This design was run with modified .lib files in place of the original ASAP7 PDK's. Gate delays, capacitances and power were changed (see the excerpt below), so these are not the results of the original ASAP7. The PDK's .lef, .gds and wire RC files are unchanged.

===== src/rtl/game_flow_ctrl_if.sv =====
// Bundle of key/collision/score inputs and flow-control outputs of the
// game-flow sequencer. The master side drives the game inputs, the slave
// side (the sequencer) drives the flow-control outputs.
interface game_flow_ctrl_if;
  logic [1:0]  key;
  logic        collide;
  logic        game_tick;
  logic [15:0] score;
  logic        game_rst;
  logic        over;
  logic [15:0] hi;
  logic        bgtype;
  logic [3:0]  bg;
  logic [2:0]  state;

  modport master (
    output key, collide, game_tick, score,
    input  game_rst, over, hi, bgtype, bg, state
  );

  modport slave (
    input  key, collide, game_tick, score,
    output game_rst, over, hi, bgtype, bg, state
  );
endinterface


===== src/rtl/game_flow_ctrl.sv =====
// Game-flow sequencer: holds/releases the play field, freezes it on a
// collision, keeps the high score and fades the background between day
// and night as the score advances.
//
// state      | meaning
// -----------+---------------------------------------------------------
// FROZEN     | power-up idle, play field held in reset
// START      | start key pressed, waiting for its release
// RUN        | game running, collisions and day/night evaluated
// OVER_HELD  | game over, key from the last run still held
// OVER_ARMED | game over, key released, next press restarts
// RESTART    | restart key pressed, waiting for its release
module game_flow_ctrl #(
  parameter logic [15:0] PERIOD    = 16'h700,
  parameter logic [15:0] DAY_START = 16'h200,
  parameter int          FADE_DIV  = 32
) (
  input  logic             clk,
  input  logic             rst_n,
  game_flow_ctrl_if.slave  bus
);

  localparam int PW = (FADE_DIV > 2) ? $clog2(FADE_DIV) : 1;
  localparam logic [PW-1:0] PRESC_LAST = PW'(FADE_DIV - 1);

  typedef enum logic [2:0] {
    FROZEN     = 3'd0,
    START      = 3'd1,
    RUN        = 3'd2,
    OVER_HELD  = 3'd3,
    OVER_ARMED = 3'd4,
    RESTART    = 3'd5
  } state_t;

  state_t          state_q, state_d;
  logic            game_rst_q, game_rst_d;
  logic            over_q, over_d;
  logic [15:0]     hi_q;
  logic            bgtype_q;
  logic [3:0]      bg_q;
  logic [PW-1:0]   presc_q;
  logic [15:0]     score_mod;
  logic            key_held;

  assign key_held  = (bus.key != 2'b00);
  assign score_mod = bus.score % PERIOD;

  // Next-state decode; the held-reset and game-over flags follow the next state
  // so their registered copies change on the same edge as the state.
  always_comb begin
    state_d = state_q;
    case (state_q)
      FROZEN:     if (key_held)    state_d = START;
      START:      if (!key_held)   state_d = RUN;
      RUN:        if (bus.collide) state_d = OVER_HELD;
      OVER_HELD:  if (!key_held)   state_d = OVER_ARMED;
      OVER_ARMED: if (key_held)    state_d = RESTART;
      RESTART:    if (!key_held)   state_d = RUN;
      default:                     state_d = FROZEN;
    endcase
    game_rst_d = (state_d == FROZEN) || (state_d == START) || (state_d == RESTART);
    over_d     = (state_d == OVER_HELD) || (state_d == OVER_ARMED);
  end

  // State register with registered flow flags and high-score capture on collision.
  always_ff @(posedge clk or negedge rst_n) begin
    if (!rst_n) begin
      state_q    <= FROZEN;
      game_rst_q <= 1'b1;
      over_q     <= 1'b0;
      hi_q       <= 16'h0000;
    end else begin
      state_q    <= state_d;
      game_rst_q <= game_rst_d;
      over_q     <= over_d;
      if ((state_q == RUN) && bus.collide && (bus.score > hi_q))
        hi_q <= bus.score;
    end
  end

  // Day/night target selection and prescaled brightness fade, active only
  // while running and not colliding; held in the game-over states.
  always_ff @(posedge clk or negedge rst_n) begin
    if (!rst_n) begin
      bgtype_q <= 1'b1;
      bg_q     <= 4'hF;
      presc_q  <= '0;
    end else if (game_rst_q) begin
      bgtype_q <= 1'b1;
      bg_q     <= 4'hF;
      presc_q  <= '0;
    end else if ((state_q == RUN) && !bus.collide) begin
      if ((score_mod == 16'h0000) && (bus.score != 16'h0000))
        bgtype_q <= 1'b0;
      else if (score_mod == DAY_START)
        bgtype_q <= 1'b1;

      if (bus.game_tick) begin
        if (presc_q == PRESC_LAST) begin
          presc_q <= '0;
          if (bgtype_q && (bg_q != 4'hF))
            bg_q <= bg_q + 4'd1;
          else if (!bgtype_q && (bg_q != 4'h0))
            bg_q <= bg_q - 4'd1;
        end else begin
          presc_q <= presc_q + PW'(1);
        end
      end
    end
  end

  assign bus.game_rst = game_rst_q;
  assign bus.over     = over_q;
  assign bus.hi       = hi_q;
  assign bus.bgtype   = bgtype_q;
  assign bus.bg       = bg_q;
  assign bus.state    = state_q;

endmodule


===== src/flat_wrapper.sv =====
// flat-port wrapper written by rule: the top's interface ports become plain ports
module game_flow_ctrl_flat 
#(
  parameter logic [15:0] PERIOD    = 16'h700,
  parameter logic [15:0] DAY_START = 16'h200,
  parameter int          FADE_DIV  = 32
)
  (clk, rst_n, bus_key, bus_collide, bus_game_tick, bus_score, bus_game_rst, bus_over, bus_hi, bus_bgtype, bus_bg, bus_state);
  game_flow_ctrl_if bus_i ();
  input  logic clk;
  input  logic rst_n;
  input wire logic [$bits(bus_i.key)-1:0] bus_key;
  input wire logic [$bits(bus_i.collide)-1:0] bus_collide;
  input wire logic [$bits(bus_i.game_tick)-1:0] bus_game_tick;
  input wire logic [$bits(bus_i.score)-1:0] bus_score;
  output wire logic [$bits(bus_i.game_rst)-1:0] bus_game_rst;
  output wire logic [$bits(bus_i.over)-1:0] bus_over;
  output wire logic [$bits(bus_i.hi)-1:0] bus_hi;
  output wire logic [$bits(bus_i.bgtype)-1:0] bus_bgtype;
  output wire logic [$bits(bus_i.bg)-1:0] bus_bg;
  output wire logic [$bits(bus_i.state)-1:0] bus_state;
  assign bus_i.key = bus_key;
  assign bus_i.collide = bus_collide;
  assign bus_i.game_tick = bus_game_tick;
  assign bus_i.score = bus_score;
  assign bus_game_rst = bus_i.game_rst;
  assign bus_over = bus_i.over;
  assign bus_hi = bus_i.hi;
  assign bus_bgtype = bus_i.bgtype;
  assign bus_bg = bus_i.bg;
  assign bus_state = bus_i.state;
  game_flow_ctrl #(.PERIOD(PERIOD), .DAY_START(DAY_START), .FADE_DIV(FADE_DIV)) u_core (.clk(clk), .rst_n(rst_n), .bus(bus_i));
endmodule

===== config.mk =====
export PLATFORM = asap7
export DESIGN_NAME = game_flow_ctrl_flat
export DESIGN_NICKNAME = d
export VERILOG_FILES = /design/src/rtl/game_flow_ctrl_if.sv /design/src/rtl/game_flow_ctrl.sv /design/src/flat_wrapper.sv
export SDC_FILE = /design/constraint.sdc
export NUM_CORES = 1
export LEC_CHECK = 0
export ABC_AREA = 1
export ABC_CLOCK_PERIOD_IN_PS = 805
export BUFFER_PORTS_ARGS = -buffer_cell BUFx2_ASAP7_75t_R
export CORE_MARGIN = 3
export CORE_UTILIZATION = 40
export CORNER = WC
export DETAILED_ROUTE_END_ITERATION = 10
export PLACE_DENSITY = 0.63
export SETUP_SLACK_MARGIN = 40.0
export SYNTH_ARGS = -nofsm -noshare
export SYNTH_HDL_FRONTEND = slang
export SYNTH_SLANG_ARGS = --single-unit
export WC_NLDM_LIB_FILES = /design/modified/asap7sc7p5t_AO_RVT_SS_nldm_211120.lib /design/modified/asap7sc7p5t_INVBUF_RVT_SS_nldm_220122.lib /design/modified/asap7sc7p5t_OA_RVT_SS_nldm_211120.lib /design/modified/asap7sc7p5t_SIMPLE_RVT_SS_nldm_211120.lib /design/modified/asap7sc7p5t_SEQ_RVT_SS_nldm_220123.lib

===== constraint.sdc =====
# times in ps, capacitances in fF
create_clock -name clk -period 805 [get_ports clk]
set_clock_uncertainty 5 [all_clocks]
set_input_delay 80.5 -clock clk [delete_from_list [all_inputs] [get_ports clk]]
set_output_delay 80.5 -clock clk [all_outputs]
set_load 2 [all_outputs]

===== asap7_excerpts/config.mk =====
# From asap7/config.mk (excerpt)
# A value set with ?= is a default, which the design's own settings replace.
export DONT_USE_CELLS          = *x1p*_ASAP7* *xp*_ASAP7*
export DONT_USE_CELLS          += SDF* ICG*
export MIN_ROUTING_LAYER       ?= M2
export MIN_CLK_ROUTING_LAYER   ?= M4
export MAX_ROUTING_LAYER       ?= M7

===== asap7_excerpts/tech.lef =====
# From asap7/lef/asap7_tech_1x_201209.lef (excerpt)
LAYER M1
  TYPE ROUTING ;
  DIRECTION VERTICAL ;
  PITCH 0.036 ;
  WIDTH 0.018 ;
END M1
LAYER M2
  TYPE ROUTING ;
  DIRECTION HORIZONTAL ;
  WIDTH 0.018 ;
  PITCH 0.045 0.036 ;
END M2
LAYER M3
  TYPE ROUTING ;
  DIRECTION VERTICAL ;
  PITCH 0.036 ;
  WIDTH 0.018 ;
END M3
LAYER M4
  TYPE ROUTING ;
  DIRECTION HORIZONTAL ;
  PITCH 0.048 ;
  WIDTH 0.024 ;
END M4
LAYER M5
  TYPE ROUTING ;
  DIRECTION VERTICAL ;
  PITCH 0.048 ;
  WIDTH 0.024 ;
END M5
LAYER M6
  TYPE ROUTING ;
  DIRECTION HORIZONTAL ;
  PITCH 0.064 ;
  WIDTH 0.032 ;
END M6
LAYER M7
  TYPE ROUTING ;
  DIRECTION VERTICAL ;
  PITCH 0.064 ;
  WIDTH 0.032 ;
  TYPE ROUTING ;
  DIRECTION VERTICAL ;
END M7
# From asap7/lef/asap7sc7p5t_28_R_1x_220121a.lef (excerpt)
SITE asap7sc7p5t
  CLASS CORE ;
  SIZE 0.054 BY 0.270 ;
END asap7sc7p5t

===== asap7_excerpts/setRC.tcl =====
# From asap7/setRC.tcl (excerpt)
# Resistance in kohm and capacitance in fF, per um of wire. Final timing uses extracted values instead.
set_layer_rc -layer M2 -resistance 4.62311E-02 -capacitance 1.84542E-01
set_layer_rc -layer M3 -resistance 3.63251E-02 -capacitance 1.53955E-01
set_layer_rc -layer M4 -resistance 2.03083E-02 -capacitance 1.89434E-01
set_layer_rc -layer M5 -resistance 1.93005E-02 -capacitance 1.71593E-01
set_layer_rc -layer M6 -resistance 1.18619E-02 -capacitance 1.76146E-01
set_layer_rc -layer M7 -resistance 1.25311E-02 -capacitance 1.47030E-01
set_wire_rc -signal -resistance 3.23151E-02 -capacitance 1.73323E-01
set_wire_rc -clock -resistance 5.13971E-02 -capacitance 1.44549E-01

===== asap7_excerpts/modified/cells.lib =====
/* modified .lib: these are not the original PDK's values */
/* An excerpt, not the whole library; the values are the modified ones that the flow read. Cells:
   for some kinds of gate, the type with the most total area after synthesis of run 1. It also
   covers part of the worst setup path after synthesis of run 1. Delay tables are given for some
   arcs of that path, cut to the rows and columns near its slews and loads. The other tables are
   samples, cut to their first index points. All files have the units and conditions of the first.
   Other cells, attributes and tables are omitted. */
/* /design/modified/asap7sc7p5t_AO_RVT_SS_nldm_211120.lib (modified) */
library (asap7sc7p5t_AO_RVT_SS_nldm_211120) {
  delay_model : table_lookup;
  capacitive_load_unit (1,ff);
  leakage_power_unit : "1pW";
  time_unit : "1ps";
  voltage_unit : "1V";
  input_threshold_pct_fall : 50;
  input_threshold_pct_rise : 50;
  nom_voltage : 0.63;
  output_threshold_pct_fall : 50;
  output_threshold_pct_rise : 50;
  slew_lower_threshold_pct_fall : 10;
  slew_lower_threshold_pct_rise : 10;
  slew_upper_threshold_pct_fall : 90;
  slew_upper_threshold_pct_rise : 90;
  lu_table_template (delay_template_7x7_x1) {
    variable_1 : input_net_transition;
    variable_2 : total_output_net_capacitance;
  }
  cell (AOI21x1_ASAP7_75t_R) {
    area : 0.11664;
    leakage_power () {
      value : 3943.12;
    }
    pin (Y) {
      direction : output;
      function : "(!A1 * !B) + (!A2 * !B)";
      max_capacitance : 23.04;
      timing () {
        related_pin : "A1";
        timing_sense : negative_unate;
        timing_type : combinational;
        cell_rise (delay_template_7x7_x1) {
          index_1 ("5, 10, 20");
          index_2 ("0.36, 0.72, 1.44");
          values ( \
            "10.4787, 12.6173, 16.7351", \
            "11.5131, 13.6673, 17.8447", \
            "13.4706, 15.7299, 19.9294" \
          );
        }
      }
    }
    pin (A1) {
      direction : input;
      capacitance : 0.926505;
    }
    pin (A2) {
      direction : input;
      capacitance : 0.796817;
    }
    pin (B) {
      direction : input;
      capacitance : 0.959715;
    }
  }
}
/* /design/modified/asap7sc7p5t_INVBUF_RVT_SS_nldm_220122.lib (modified) */
library (asap7sc7p5t_INVBUF_RVT_SS_nldm_211120) {
  lu_table_template (delay_template_7x7_x1) {
    variable_1 : input_net_transition;
    variable_2 : total_output_net_capacitance;
  }
  power_lut_template (power_template_7x7_x1) {
    variable_1 : input_transition_time;
    variable_2 : total_output_net_capacitance;
  }
  cell (BUFx2_ASAP7_75t_R) {
    area : 0.0729;
    leakage_power () {
      value : 5205.08;
    }
    pin (Y) {
      direction : output;
      function : "A";
      max_capacitance : 92.16;
      timing () {
        related_pin : "A";
        timing_sense : positive_unate;
        timing_type : combinational;
        cell_fall (delay_template_7x7_x1) {
          index_1 ("20, 40");
          index_2 ("1.44, 2.88");
          values ( \
            "40.8684, 46.6327", \
            "49.5866, 55.3604" \
          );
        }
      }
    }
    pin (A) {
      direction : input;
      capacitance : 0.48624;
    }
  }
  cell (INVx1_ASAP7_75t_R) {
    area : 0.04374;
    leakage_power () {
      value : 1138.52;
    }
    pin (Y) {
      direction : output;
      function : "!A";
      max_capacitance : 46.08;
      timing () {
        related_pin : "A";
        timing_sense : negative_unate;
        timing_type : combinational;
        cell_rise (delay_template_7x7_x1) {
          index_1 ("10, 20, 40, 80, 160, 320");
          index_2 ("0.72, 1.44, 2.88, 5.76");
          values ( \
            "11.8226, 16.5894, 25.948, 44.5416", \
            "15.3621, 20.2291, 29.6088, 48.1804", \
            "20.3694, 27.0945, 37.2749, 55.9003", \
            "26.9972, 36.3615, 50.4232, 71.2439", \
            "35.3603, 48.3396, 67.9877, 97.183", \
            "45.9766, 63.8354, 90.5029, 131.623" \
          );
        }
      }
      internal_power () {
        related_pin : "A";
        rise_power (power_template_7x7_x1) {
          index_1 ("5, 10");
          index_2 ("0.72, 1.44, 2.88");
          values ( \
            "0.107384, 0.109042, 0.11022", \
            "0.104314, 0.106677, 0.108066" \
          );
        }
      }
    }
    pin (A) {
      direction : input;
      capacitance : 0.439862;
    }
  }
}
/* /design/modified/asap7sc7p5t_OA_RVT_SS_nldm_211120.lib (modified) */
library (asap7sc7p5t_OA_RVT_SS_nldm_211120) {
  lu_table_template (delay_template_7x7_x1) {
    variable_1 : input_net_transition;
    variable_2 : total_output_net_capacitance;
  }
  cell (OA21x2_ASAP7_75t_R) {
    area : 0.10206;
    leakage_power () {
      value : 5540.41;
    }
    pin (Y) {
      direction : output;
      function : "(A1 * B) + (A2 * B)";
      max_capacitance : 92.16;
      timing () {
        related_pin : "A1";
        timing_sense : positive_unate;
        timing_type : combinational;
        cell_fall (delay_template_7x7_x1) {
          index_1 ("5, 10");
          index_2 ("1.44, 2.88, 5.76");
          values ( \
            "49.072, 56.2199, 67.9401", \
            "50.7501, 57.8938, 69.6187" \
          );
        }
      }
    }
    pin (A1) {
      direction : input;
      capacitance : 0.451444;
    }
    pin (A2) {
      direction : input;
      capacitance : 0.477773;
    }
    pin (B) {
      direction : input;
      capacitance : 0.467815;
    }
  }
}
/* /design/modified/asap7sc7p5t_SIMPLE_RVT_SS_nldm_211120.lib (modified) */
library (asap7sc7p5t_SIMPLE_RVT_SS_nldm_211120) {
  lu_table_template (delay_template_7x7_x1) {
    variable_1 : input_net_transition;
    variable_2 : total_output_net_capacitance;
  }
  power_lut_template (power_template_7x7_x1) {
    variable_1 : input_transition_time;
    variable_2 : total_output_net_capacitance;
  }
  cell (AND3x1_ASAP7_75t_R) {
    area : 0.08748;
    leakage_power () {
      value : 2246.62;
    }
    pin (Y) {
      direction : output;
      function : "(A * B * C)";
      max_capacitance : 46.08;
      timing () {
        related_pin : "B";
        timing_sense : positive_unate;
        timing_type : combinational;
        cell_fall (delay_template_7x7_x1) {
          index_1 ("80, 160");
          index_2 ("0.72, 1.44");
          values ( \
            "35.4396, 39.1518", \
            "44.5276, 48.5904" \
          );
        }
      }
    }
    pin (A) {
      direction : input;
      capacitance : 0.449908;
    }
    pin (B) {
      direction : input;
      capacitance : 0.419129;
    }
    pin (C) {
      direction : input;
      capacitance : 0.418481;
    }
  }
  cell (FAx1_ASAP7_75t_R) {
    area : 0.20412;
    leakage_power () {
      value : 6840.29;
    }
    pin (CON) {
      direction : output;
      function : "(!A * !B) + (!A * !CI) + (!B * !CI)";
      max_capacitance : 46.08;
    }
    pin (SN) {
      direction : output;
      function : "(A * B * !CI) + (A * !B * CI) + (!A * B * CI) + (!A * !B * !CI)";
      max_capacitance : 46.08;
      timing () {
        related_pin : "CI";
        timing_sense : non_unate;
        timing_type : combinational;
        cell_fall (delay_template_7x7_x1) {
          index_1 ("40, 80, 160");
          index_2 ("0.72, 1.44");
          values ( \
            "106.743, 142.415", \
            "124.747, 162.272", \
            "152.193, 195.424" \
          );
        }
      }
    }
    pin (A) {
      direction : input;
      capacitance : 1.21062;
    }
    pin (B) {
      direction : input;
      capacitance : 1.32463;
    }
    pin (CI) {
      direction : input;
      capacitance : 1.00519;
    }
  }
  cell (NAND2x1_ASAP7_75t_R) {
    area : 0.08748;
    leakage_power () {
      value : 1417.66;
    }
    pin (Y) {
      direction : output;
      function : "(!A) + (!B)";
      max_capacitance : 46.08;
      timing () {
        related_pin : "A";
        timing_sense : negative_unate;
        timing_type : combinational;
        cell_rise (delay_template_7x7_x1) {
          index_1 ("5, 10, 20");
          index_2 ("0.72, 1.44");
          values ( \
            "20.0779, 26.4444", \
            "22.2834, 28.7045", \
            "27.0285, 33.4107" \
          );
        }
      }
    }
    pin (A) {
      direction : input;
      capacitance : 0.786164;
    }
    pin (B) {
      direction : input;
      capacitance : 0.785777;
    }
  }
  cell (NOR2x1_ASAP7_75t_R) {
    area : 0.08748;
    leakage_power () {
      value : 1907.07;
    }
    pin (Y) {
      direction : output;
      function : "(!A * !B)";
      max_capacitance : 46.08;
      timing () {
        related_pin : "A";
        timing_sense : negative_unate;
        timing_type : combinational;
        cell_rise (delay_template_7x7_x1) {
          index_1 ("5, 10, 20");
          index_2 ("0.72, 1.44");
          values ( \
            "12.2713, 16.3634", \
            "13.7076, 17.83", \
            "16.1939, 20.3472" \
          );
        }
      }
      internal_power () {
        related_pin : "B";
        rise_power (power_template_7x7_x1) {
          index_1 ("5, 10, 20");
          index_2 ("0.72, 1.44, 2.88");
          values ( \
            "0.148622, 0.150785, 0.151973", \
            "0.144637, 0.147232, 0.149402", \
            "0.141423, 0.143534, 0.146774" \
          );
        }
      }
    }
    pin (A) {
      direction : input;
      capacitance : 0.705154;
    }
    pin (B) {
      direction : input;
      capacitance : 0.716741;
    }
  }
  cell (OR3x1_ASAP7_75t_R) {
    area : 0.08748;
    leakage_power () {
      value : 2812.07;
    }
    pin (Y) {
      direction : output;
      function : "(A) + (B) + (C)";
      max_capacitance : 46.08;
      timing () {
        related_pin : "A";
        timing_sense : positive_unate;
        timing_type : combinational;
        cell_rise (delay_template_7x7_x1) {
          index_1 ("5, 10");
          index_2 ("0.72, 1.44, 2.88");
          values ( \
            "19.4433, 24.369, 33.8076", \
            "21.206, 26.1559, 35.639" \
          );
        }
      }
    }
    pin (A) {
      direction : input;
      capacitance : 0.472294;
    }
    pin (B) {
      direction : input;
      capacitance : 0.439377;
    }
    pin (C) {
      direction : input;
      capacitance : 0.439825;
    }
  }
  cell (TIEHIx1_ASAP7_75t_R) {
    area : 0.04374;
    leakage_power () {
      value : 2.84387;
    }
    pin (H) {
      direction : output;
      function : "1";
    }
  }
  cell (XOR2x2_ASAP7_75t_R) {
    area : 0.16038;
    leakage_power () {
      value : 7241.37;
    }
    pin (Y) {
      direction : output;
      function : "(A * !B) + (!A * B)";
      max_capacitance : 92.16;
      timing () {
        related_pin : "A";
        timing_sense : positive_unate;
        timing_type : combinational;
        when : "!B";
        cell_rise (delay_template_7x7_x1) {
          index_1 ("5, 10");
          index_2 ("1.44, 2.88");
          values ( \
            "52.4825, 62.1831", \
            "54.7967, 64.4765" \
          );
        }
      }
    }
    pin (A) {
      direction : input;
      capacitance : 0.728639;
    }
    pin (B) {
      direction : input;
      capacitance : 0.774994;
    }
  }
}
/* /design/modified/asap7sc7p5t_SEQ_RVT_SS_nldm_220123.lib (modified) */
library (asap7sc7p5t_SEQ_RVT_SS_nldm_220123) {
  lu_table_template (delay_template_7x7) {
    variable_1 : input_net_transition;
    variable_2 : total_output_net_capacitance;
  }
  power_lut_template (passive_power_template_7x1) {
    variable_1 : input_transition_time;
  }
  cell (DFFASRHQNx1_ASAP7_75t_R) {
    area : 0.37908;
    leakage_power () {
      value : 6326.94;
    }
    pin (QN) {
      direction : output;
      function : "IQN";
      max_capacitance : 46.08;
      timing () {
        related_pin : "CLK";
        timing_sense : non_unate;
        timing_type : rising_edge;
        cell_fall (delay_template_7x7) {
          index_1 ("5, 10");
          index_2 ("1.44, 2.88, 5.76");
          values ( \
            "115.711, 134.023, 160.533", \
            "118.102, 136.417, 162.909" \
          );
        }
      }
    }
    pin (CLK) {
      direction : input;
      capacitance : 0.364545;
      internal_power () {
        when : "(!D * !RESETN * !SETN * !QN)";
        rise_power (passive_power_template_7x1) {
          index_1 ("5, 10");
          values ( \
            "0.2059, 0.204375" \
          );
        }
      }
    }
    pin (D) {
      direction : input;
      capacitance : 0.443361;
    }
    pin (RESETN) {
      direction : input;
      capacitance : 0.591381;
    }
    pin (SETN) {
      direction : input;
      capacitance : 0.862184;
    }
    ff (IQN,IQNN) {
      clear : "!SETN";
      clocked_on : "CLK";
      next_state : "!D";
      preset : "!RESETN";
    }
  }
}

Results with the modified .lib:
* Use of the excerpt's cells after synthesis of run 1
** Cells by type
- DFFASRHQNx1 :: count 31, total area 11.751 um^2
- NOR2x1 :: count 74, total area 6.474 um^2
- INVx1 :: count 78, total area 3.412 um^2
- AND3x1 :: count 35, total area 3.062 um^2
- AOI21x1 :: count 25, total area 2.916 um^2
- OA21x2 :: count 12, total area 1.225 um^2
- NAND2x1 :: count 9, total area 0.787 um^2
- FAx1 :: count 2, total area 0.408 um^2
- BUFx2 :: count 4, total area 0.292 um^2
- OR3x1 :: count 2, total area 0.175 um^2
- XOR2x2 :: count 1, total area 0.160 um^2
- TIEHIx1 :: count 1, total area 0.044 um^2
- other types (20) :: count 81, total area 10.119 um^2
- all cells :: count 355, total area 40.824 um^2

* Worst setup path after synthesis of run 1, arc by arc
Ideal clock, no wire load.
** Start of the path
- Path kind :: register to register
- Clock arrival at the launching flip-flop :: 0.0 ps
** Arcs
- DFFASRHQNx1 :: arc CLK to QN, edge in and out rise to fall, input transition 0.0 ps, output load 3.11 fF, cell delay 133.7 ps
- INVx1 :: arc A to Y, edge in and out fall to rise, input transition 80.3 ps, output load 2.42 fF, cell delay 46.0 ps
- AND3x1 :: arc B to Y, edge in and out rise to rise, input transition 55.3 ps, output load 0.44 fF, cell delay 36.7 ps
- INVx1 :: arc A to Y, edge in and out rise to fall, input transition 15.2 ps, output load 0.45 fF, cell delay 10.5 ps
- OA21x2 :: arc A1 to Y, edge in and out fall to fall, input transition 9.3 ps, output load 0.49 fF, cell delay 45.8 ps
- BUFx2 :: arc A to Y, edge in and out fall to fall, input transition 20.4 ps, output load 2.64 fF, cell delay 45.9 ps
- FAx1 :: arc CI to CON, edge in and out fall to rise, input transition 25.7 ps, output load 1.00 fF, cell delay 60.7 ps
- FAx1 :: arc CI to SN, edge in and out rise to fall, input transition 119.5 ps, output load 0.41 fF, cell delay 121.0 ps
- AND3x1 :: arc B to Y, edge in and out fall to fall, input transition 81.0 ps, output load 0.44 fF, cell delay 34.1 ps
- INVx1 :: arc A to Y, edge in and out fall to rise, input transition 10.8 ps, output load 0.47 fF, cell delay 10.4 ps
- OA21x2 :: arc B to Y, edge in and out rise to rise, input transition 11.4 ps, output load 0.44 fF, cell delay 39.3 ps
** End of the path
- Data arrival time :: 584.1 ps
- Data required time :: 753.9 ps
- Setup slack :: 169.8 ps

Results with the modified .lib:
==> results of run 1 <==
[through the flow]
step,utilization,instance area (um2)
floorplan,-,42.1
global placement,0.481,47.0
detailed placement,0.481,47.0
CTS,0.490,47.8
global route,0.490,47.8
finish,0.490,47.8
[kinds of logic (layout without fill, tap and decap cells)]
logic type	Yosys count	count (layout)	synth area share
compound gates	66	66	0.196
xor+xnor	1	1	0.00393
fa+ha+maj	2	2	0.0100
buf+inv	97	145	0.120
flops	31	31	0.288
other cells	1	31	0.00107
simple gates	157	157	0.380
[sequential cells by signal (all words and copies together), names as in the netlist]
signal               flops
u_core.bus.hi           16
u_core.bus.over          1
u_core.bus.state         3
u_core.bus.game_rst      1
u_core.bus.bgtype        1
u_core.presc_q           5
u_core.bus.bg            4
[routing by layer]
| layer | part of all wire | wire length, um | global-route usage |
|---|---|---|---|
| M4 | 0.10 | 87 | 0.0220 |
| M5 | 0.064 | 54 | 0.0162 |
| M6 | 0 | 0 | 0 |
| M3 | 0.46 | 394 | 0.0755 |
| M2 | 0.37 | 312 | 0.0776 |
| M7 | 0 | 0 | 0 |
[cells in the final DEF, fill, tap and decap left out, types with 3 or more instances in the layout]
cell type | netlist | layout
NOR2x2 | 7 | 7
AND3x1 | 35 | 35
DFFASRHQNx1 | 31 | 31
AND2x2 | 10 | 10
NAND2x1 | 9 | 9
OA21x2 | 12 | 12
AOI21x1 | 25 | 25
INVx1 | 78 | 78
OAI21x1 | 3 | 3
OA211x2 | 7 | 7
BUFx2 | 4 | 52
AOI211x1 | 4 | 4
TIEHIx1 | 1 | 31
AOI22x1 | 7 | 7
NOR3x1 | 15 | 15
INVx2 | 7 | 7
AO21x1 | 4 | 4
NOR2x1 | 74 | 74
[power by group]
part | internal, mW | switching, mW
Combinational | 0.0514 | 0.0710
Sequential | 0.0534 | 0.0112
Clock | 0.00808 | 0.0122
[final cells by class]
| type | count | area [um2] |
|---|---|---|
| fill | 573 | 49.8 |
| tap | 72 | 2.10 |
| timing repair buffer | 48 | 3.51 |
| clock inverter | 1 | 0.0875 |
| multi-input combinational | 226 | 24.1 |
| tie | 31 | 1.36 |
| clock buffer | 7 | 0.744 |
| inverter | 89 | 4.16 |
| sequential | 31 | 11.8 |
[final timing paths]
| path | from | slack (ps) | end |
|---|---|---|---|
| hold / removal | rst_n | 9 | u_core.presc_q[2] |
| hold reg to reg | u_core.presc_q[4] | 109 | u_core.presc_q[4] |
| setup / recovery | u_core.bus.hi[7] | 158 | u_core.bus.hi[3] |
| min in group clk | bus_key[1] | 14 | u_core.bus.state[2] |
| max in group asynchronous | rst_n | 677 | u_core.bus.game_rst |
| setup reg to reg | u_core.bus.hi[7] | 158 | u_core.bus.hi[3] |
==> summary.md, run 1 <==
| Metric | Value |
|---|---|
| Largest net degree at the start of global routing | 32 |
| Post-synthesis register bit count | 31 |
| Gr usage total | 0.0391 |
| PortBufs | 47 |
| # hold bufs at CTS | 0 |
| Top cells by area in the synthesized netlist | DFFASRHQNx1 29%, NOR2x1 16%, INVx1 8.4% |
| Pre-CTS WS | 158 ps |
| Final setup violation count | 0 |
| Total stage count of the critical path | 10 |
| Vias | about 3000 |
| CTS tree | done |
| Status | complete, no violations |
| Diodes inserted | 0 |
| Most common cell on crit path | NOR2x1 |
| Core footprint | 97.6 um2 |
| Wire per inst | 1.68 um |
| Max-slew violation count | 0 |
| Most frequent cells after synthesis | 78 x INVx1, 74 x NOR2x1, 35 x AND3x1 |
| Crit path time final | 647 ps |
| Leak | 770 nW |
| Synthesis Warnings | 1 |
| Share of cells above drive strength 1 | 0.247 |
| Vias in the first global route | 2842 |
| Final Cycle Share | 0.804 |
| Avg Inst Size Synth | 0.115 um2 |
| Synth area leader | DFFASRHQNx1 |
| Row count | 36 |
| First-pass GRT wire length | 1.34 mm |
| Remaining Overflow, GRT | 0 |
| FFs w/ async S/R, synth | 1.00 |
| Synth unique cells | 32 |
| Crit end category | flop |
| Worst skew pair latency | between 90 and 100 ps |
| Sum Neg Setup Slack | 0 ps |
| H-tree lvl count | 2 |
| CTS Root Cell | BUFx2 |
| Peak VDD IR | about 1.7 mV |
| Drt pass-1 iters | 2 |
| Relative slew slack | 0.459 |
| CP Data Arrival Time | 707 ps |
| First-iteration detailed-routing DRC count | 76 |
| # DRC | 0 |
| Worst Reg-to-Reg Cells | 10 |
| Setup Buffers After CTS | 0 |
| Most used DFF post-synth | DFFASRHQNx1 |
| Max cap viols | 0 |
| CP max stage delay | 149 ps |
| Maximum buffer depth of the clock tree | 2 |
| Starting density of the core | 0.418 |
| Worst Path Required | about 860 ps |
| Crit-path cells | NAND2x1, OA21x2, OA211x2, AND3x1, AOI221x1, INVx1, AO221x1, AND2x2, NOR2x1, NOR2x1 |
| CP delay by family, top | compound AO/OA/AOI/OAI gates |
| Crit start category | flop |
| Nets | ~460 |
| Vias/cell | 5.98 |
| Remaining antenna violation count | 0 |
| PwrDens | 4350 nW/um2 |
| Post-Synthesis Cells | ~360 |
| Die width | ~16 um |
| Post-cts resize count | 0 |
| IO Pins | 48 |
| Actual slew at the worst max-slew pin | around 170 ps |
| Register area share after synthesis | 0.288 |
| Total wire length | between 800 and 900 um |
| Count leader, synth | INVx1 |
| CP max stage cell | DFFASRHQNx1 |
| Mapped cell area | 40.8 um2 |
| Setup CP Type | flop to flop |
| Die H | 16.1 um |
| CP Max Fanout | 17 |
| Clock sink count | 31 |
| Detail Placement HPWL | 700 um |
| Final Non-Filler Cells | approximately 510 |
| Hold_ws | between 9 and 10 ps |
| Hold Violations, Final | 0 |
| Synth-to-Final Area Change | 17.1% |
| RSZ-0062 raised after global routing | no |
| Die area | 259 um2 |
| Overall Power | 0.208 mW |
| Top-area cell type share of the netlist area | 0.288 |
| Worst Hold Class | input port to asynchronous set/reset pin |
| Worst-path clk slew | 58 ps |
| Fin worst setup slack | 158 ps |
| Fmax | 1.54 GHz |
| GP Congestion | 0.541 |
| Post-Place Cells | approximately 500 |
| Cts bufs inserted | 5 |
| CP Buf/Inv Count | 1 |
Power figures use the tool's default switching activity.
==> run 2: changes to the inputs <==
ABC_AREA = 0   (was 1)
ABC_CLOCK_PERIOD_IN_PS = 670   (was 805)
clock period = 670 ps   (was 805 ps; I/O delays follow)
Results with the modified .lib:
==> summary.md, run 2 <==
| Metric | Value |
|---|---|
| Most common cell on crit path | OA211x2 |
| Count leader, synth | INVx1 |
| CP delay by family, top | compound AO/OA/AOI/OAI gates |
| Adder-cell area share of the yosys netlist | 0.0140 (+0.00397) |
| Vias in the first global route | 2746 (-3.4%) |
| IO Pins | 48 (unchanged) |
| CP max stage cell | DFFASRHQNx1 |
| Peak VDD IR | 1.62 mV (-6.9%) |
| Avg Inst Size Synth | 0.132 um2 (+15%) |
| Worst skew pair latency | 92 ps (-3 ps) |
| First-pass GRT wire length | 1.33 mm (-1.3%) |
| Final Non-Filler Cells | 453 (-10%) |
| Comb pwr share | 0.574 (-0.017) |
| Hold_ws | 13.8 ps (+4.46 ps) |
| Actual slew at the worst max-slew pin | 169 ps (-3.62 ps) |
| NetSw | 0.0866 mW (-8.2%) |
| CTS tree | done |
| XOR/XNOR Fraction of Synth Area | 0.0752 (+0.0712) |
| Remaining antenna violation count | 0 (unchanged) |
| Diodes inserted | 0 (unchanged) |
| Mapped cell area | 38.6 um2 (-5.4%) |
| Drt pass-1 iters | 4 (+2) |
| Nets | 407 (-11%) |
| Row count | 35 (-2.8%) |
| Final setup violation count | 0 (unchanged) |
| Hold Violations, Final | 0 (unchanged) |
| Wire per inst | 1.90 um (+13%) |
| Post-synthesis register bit count | 31 (unchanged) |
| Synthesis Warnings | 1 (unchanged) |
| Max FFs per register | 16 (unchanged) |
| Worst Hold Class | input port to flop |
| First-iteration detailed-routing DRC count | 71 (-6.6%) |
| Core footprint | 92.4 um2 (-5.4%) |
| Sum Neg Setup Slack | 0 ps (unchanged) |
| Vias/cell | 6.61 (+10%) |
| Max-slew violation count | 0 (unchanged) |
| Crit path time final | 664 ps (+16.8 ps) |
| Top-area cell type share of the netlist area | 0.304 (+0.0165) |
| PwrDens | 4820 nW/um2 (+11%) |
| Fmax | 1.51 GHz (-2.5%) |
| Starting density of the core | 0.418 (about the same) |
| Synth-to-Final Area Change | 19.9% |
| Design area | 46.3 um2 (-3.2%) |
| Worst Path Required | 726 ps (-139 ps) |
| Simple-gate portion of the synthesized area | 0.228 (-0.152) |
| Most used DFF post-synth | DFFASRHQNx1 |
| Share of cells above drive strength 1 | 0.415 (+0.168) |
| Cell Area, Placed | 44.7 um2 (-4.9%) |
| Setup CP Type | flop to flop |
| Crit-path cells | XOR2x2, OA211x2, OA211x2, AND5x1, OR5x1, BUFx2, NAND2x1, OA21x2 |
| Clock power share | 0.098 (about the same) |
| Max cap viols | 0 (unchanged) |
| CP Max Fanout | 6 (-11) |
| Register area share after synthesis | 0.304 (+0.0165) |
| Post-Synthesis Cells | 293 (-17%) |
| GP Congestion | 0.542 (+0.20%) |
| Largest net degree at the start of global routing | 32 (unchanged) |
| Detail Placement HPWL | 678 um (-3.1%) |
| RSZ-0062 raised after global routing | yes |
| # DRC | 0 (unchanged) |
| Crit start category | flop |
| Synth area leader | DFFASRHQNx1 |
| CP max stage delay | 136 ps (-13 ps) |
| Commonest non-fill, non-tap cell in the layout | BUFx2 |
| Relative slew slack | 0.470 (+0.0113) |
| Top cells by area in the synthesized netlist | DFFASRHQNx1 30%, XOR2x2 6.2%, NAND2x1 5.2% |
| Leak | 971 nW (+26%) |
| H-tree lvl count | 2 (unchanged) |
| Status | complete, no violations |
| Final Cycle Share | 0.991 (+0.187) |
| Most frequent cells after synthesis | 38 x INVx1, 31 x DFFASRHQNx1, 23 x NAND2x1 |
| Fillcell total | 558 (-2.6%) |
| Die H | 15.8 um (-1.7%) |
| Total wire length | 859 um (+1.3%) |
| Cts bufs inserted | 5 (unchanged) |
| Die area | 250 um2 (-3.4%) |
| Gr usage total | 0.0405 (+0.00136) |
| Main combinational cell family by area after synthesis | compound AO/OA/AOI/OAI gates |
| Die width | 15.8 um (-1.7%) |
| PortBufs | 47 (unchanged) |
| Switching share of power | 0.388 (-0.0651) |
| CP Buf/Inv Count | 1 (unchanged) |
| FFs w/ async S/R, synth | 1.00 (unchanged) |
| Int Pwr | 0.135 mW (+20%) |
| Commonest non-fill, non-tap cells in the layout | 55 x BUFx2, 38 x INVx1, 31 x DFFASRHQNx1, 31 x TIEHIx1, 23 x NAND2x1 |
| Synth unique cells | 45 (+41%) |
| Vias | 2993 (-0.89%) |
| Clock sink count | 31 (unchanged) |
| CTS Root Cell | BUFx2 |
| Compound-gate portion of the synthesized area | 0.271 (+0.0747) |
| Maximum buffer depth of the clock tree | 2 (unchanged) |
| Worst-path clk slew | 50 ps (-8 ps) |
| CP Data Arrival Time | 720 ps (+13 ps) |
| Post-Place Cells | 439 (-12%) |
| Layout Utilization | 0.501 (+0.0115) |
| Crit end category | flop |
| Sequential Power Share | 0.328 (+0.017) |
| Remaining Overflow, GRT | 0 (unchanged) |
==> run 2: cell types whose count changed in the layout (fill, tap and decap cells not counted), moves of 14 or more <==
cell	delta
AND3x1	-25
AO21x1	+14
AOI21x1	-19
BUFx3	+19
INVx1	-40
NAND2x1	+14
NOR2x1	-64
NOR3x1	-15
XOR2x2	+14
==> run 2: routing by layer <==
layer  routed length (um)  up-vias  track usage
M7                      0        -            0
M6                      0        0            0
M5                     40        0       0.0138
M4                    116       27       0.0251
M3                    394      161       0.0749
M2                    308     1645       0.0846
M1                      -     1160            -
==> run 2: power by group through the flow <==
stage / registers (mW) / logic, mW / clock network, mW
floorplan: 0.0728 / 0.0996 / 0
global placement: 0.0748 / 0.124 / 0
detailed placement: 0.0750 / 0.125 / 0
CTS: 0.0732 / 0.128 / 0.0223
global route: 0.0746 / 0.137 / 0.0242
finish: 0.0732 / 0.128 / 0.0218
==> run 2: final timing paths <==
check                                       from          endpoint  slack (ps)  cells after the start
worst min-delay path                bus_score[6]  u_core.bus.hi[6]          14                      2
max in group asynchronous                  rst_n  u_core.bus.bg[3]         521                      3
min in group asynchronous                  rst_n   u_core.bus.over          28                      3
worst max-delay path            u_core.bus.hi[7]  u_core.bus.hi[6]           6                      8
worst min register to register  u_core.bus.hi[8]  u_core.bus.hi[8]         120                      2
worst max register to register  u_core.bus.hi[7]  u_core.bus.hi[6]           6                      8
==> run 2: layout make-up <==
| type | instances | area [um2] | share of cell area |
|---|---|---|---|
| inverters | 39 | 1.72 | 0.0372 |
| clock buffers | 7 | 0.744 | 0.0161 |
| repair buffers | 72 | 5.80 | 0.125 |
| well taps | 70 | 2.04 | 0.0441 |
| flip-flops and latches | 31 | 11.8 | 0.254 |
| tie cells | 31 | 1.36 | 0.0293 |
| multi-input cells | 203 | 22.9 | 0.494 |
==> run 2: stage by stage <==
stage / setup slack, ps / power, mW
finish: 5.79 / 0.223
global route: -6.97 / 0.236
CTS: 7.91 / 0.223
detailed placement: 16.5 / 0.200
global placement: 23.7 / 0.199
floorplan: -2.63 / 0.172
==> run 2: worst reg2reg max path, stage delays in order (launching register included) <==
cell and delay, ps:
DFFASRHQNx1 136, XOR2x2 79, OA211x2 77, OA211x2 85, AND5x1 33, OR5x1 81
BUFx2 63, NAND2x1 29, OA21x2 46
==> run 2: cells by family (layout without fill, tap and decap cells) <==
group | count (synthesis) | after routing
buffers and inverters | 58 | 118
XOR/XNOR | 18 | 18
AND/OR/NAND/NOR | 93 | 93
AO/OA/AOI/OAI | 89 | 89
adder cells (fa/ha/maj) | 3 | 3
flip-flops | 31 | 31
other | 1 | 31
==> run 2: what timing repair did <==
action,in CTS,in global routing
hold buffers,1,1
setup buffers,2,2
endpoints found under the setup margin,17,17
pin swaps,1,5
resized for setup,1,3
cloned,1,0
hold endpoints to repair,1,6
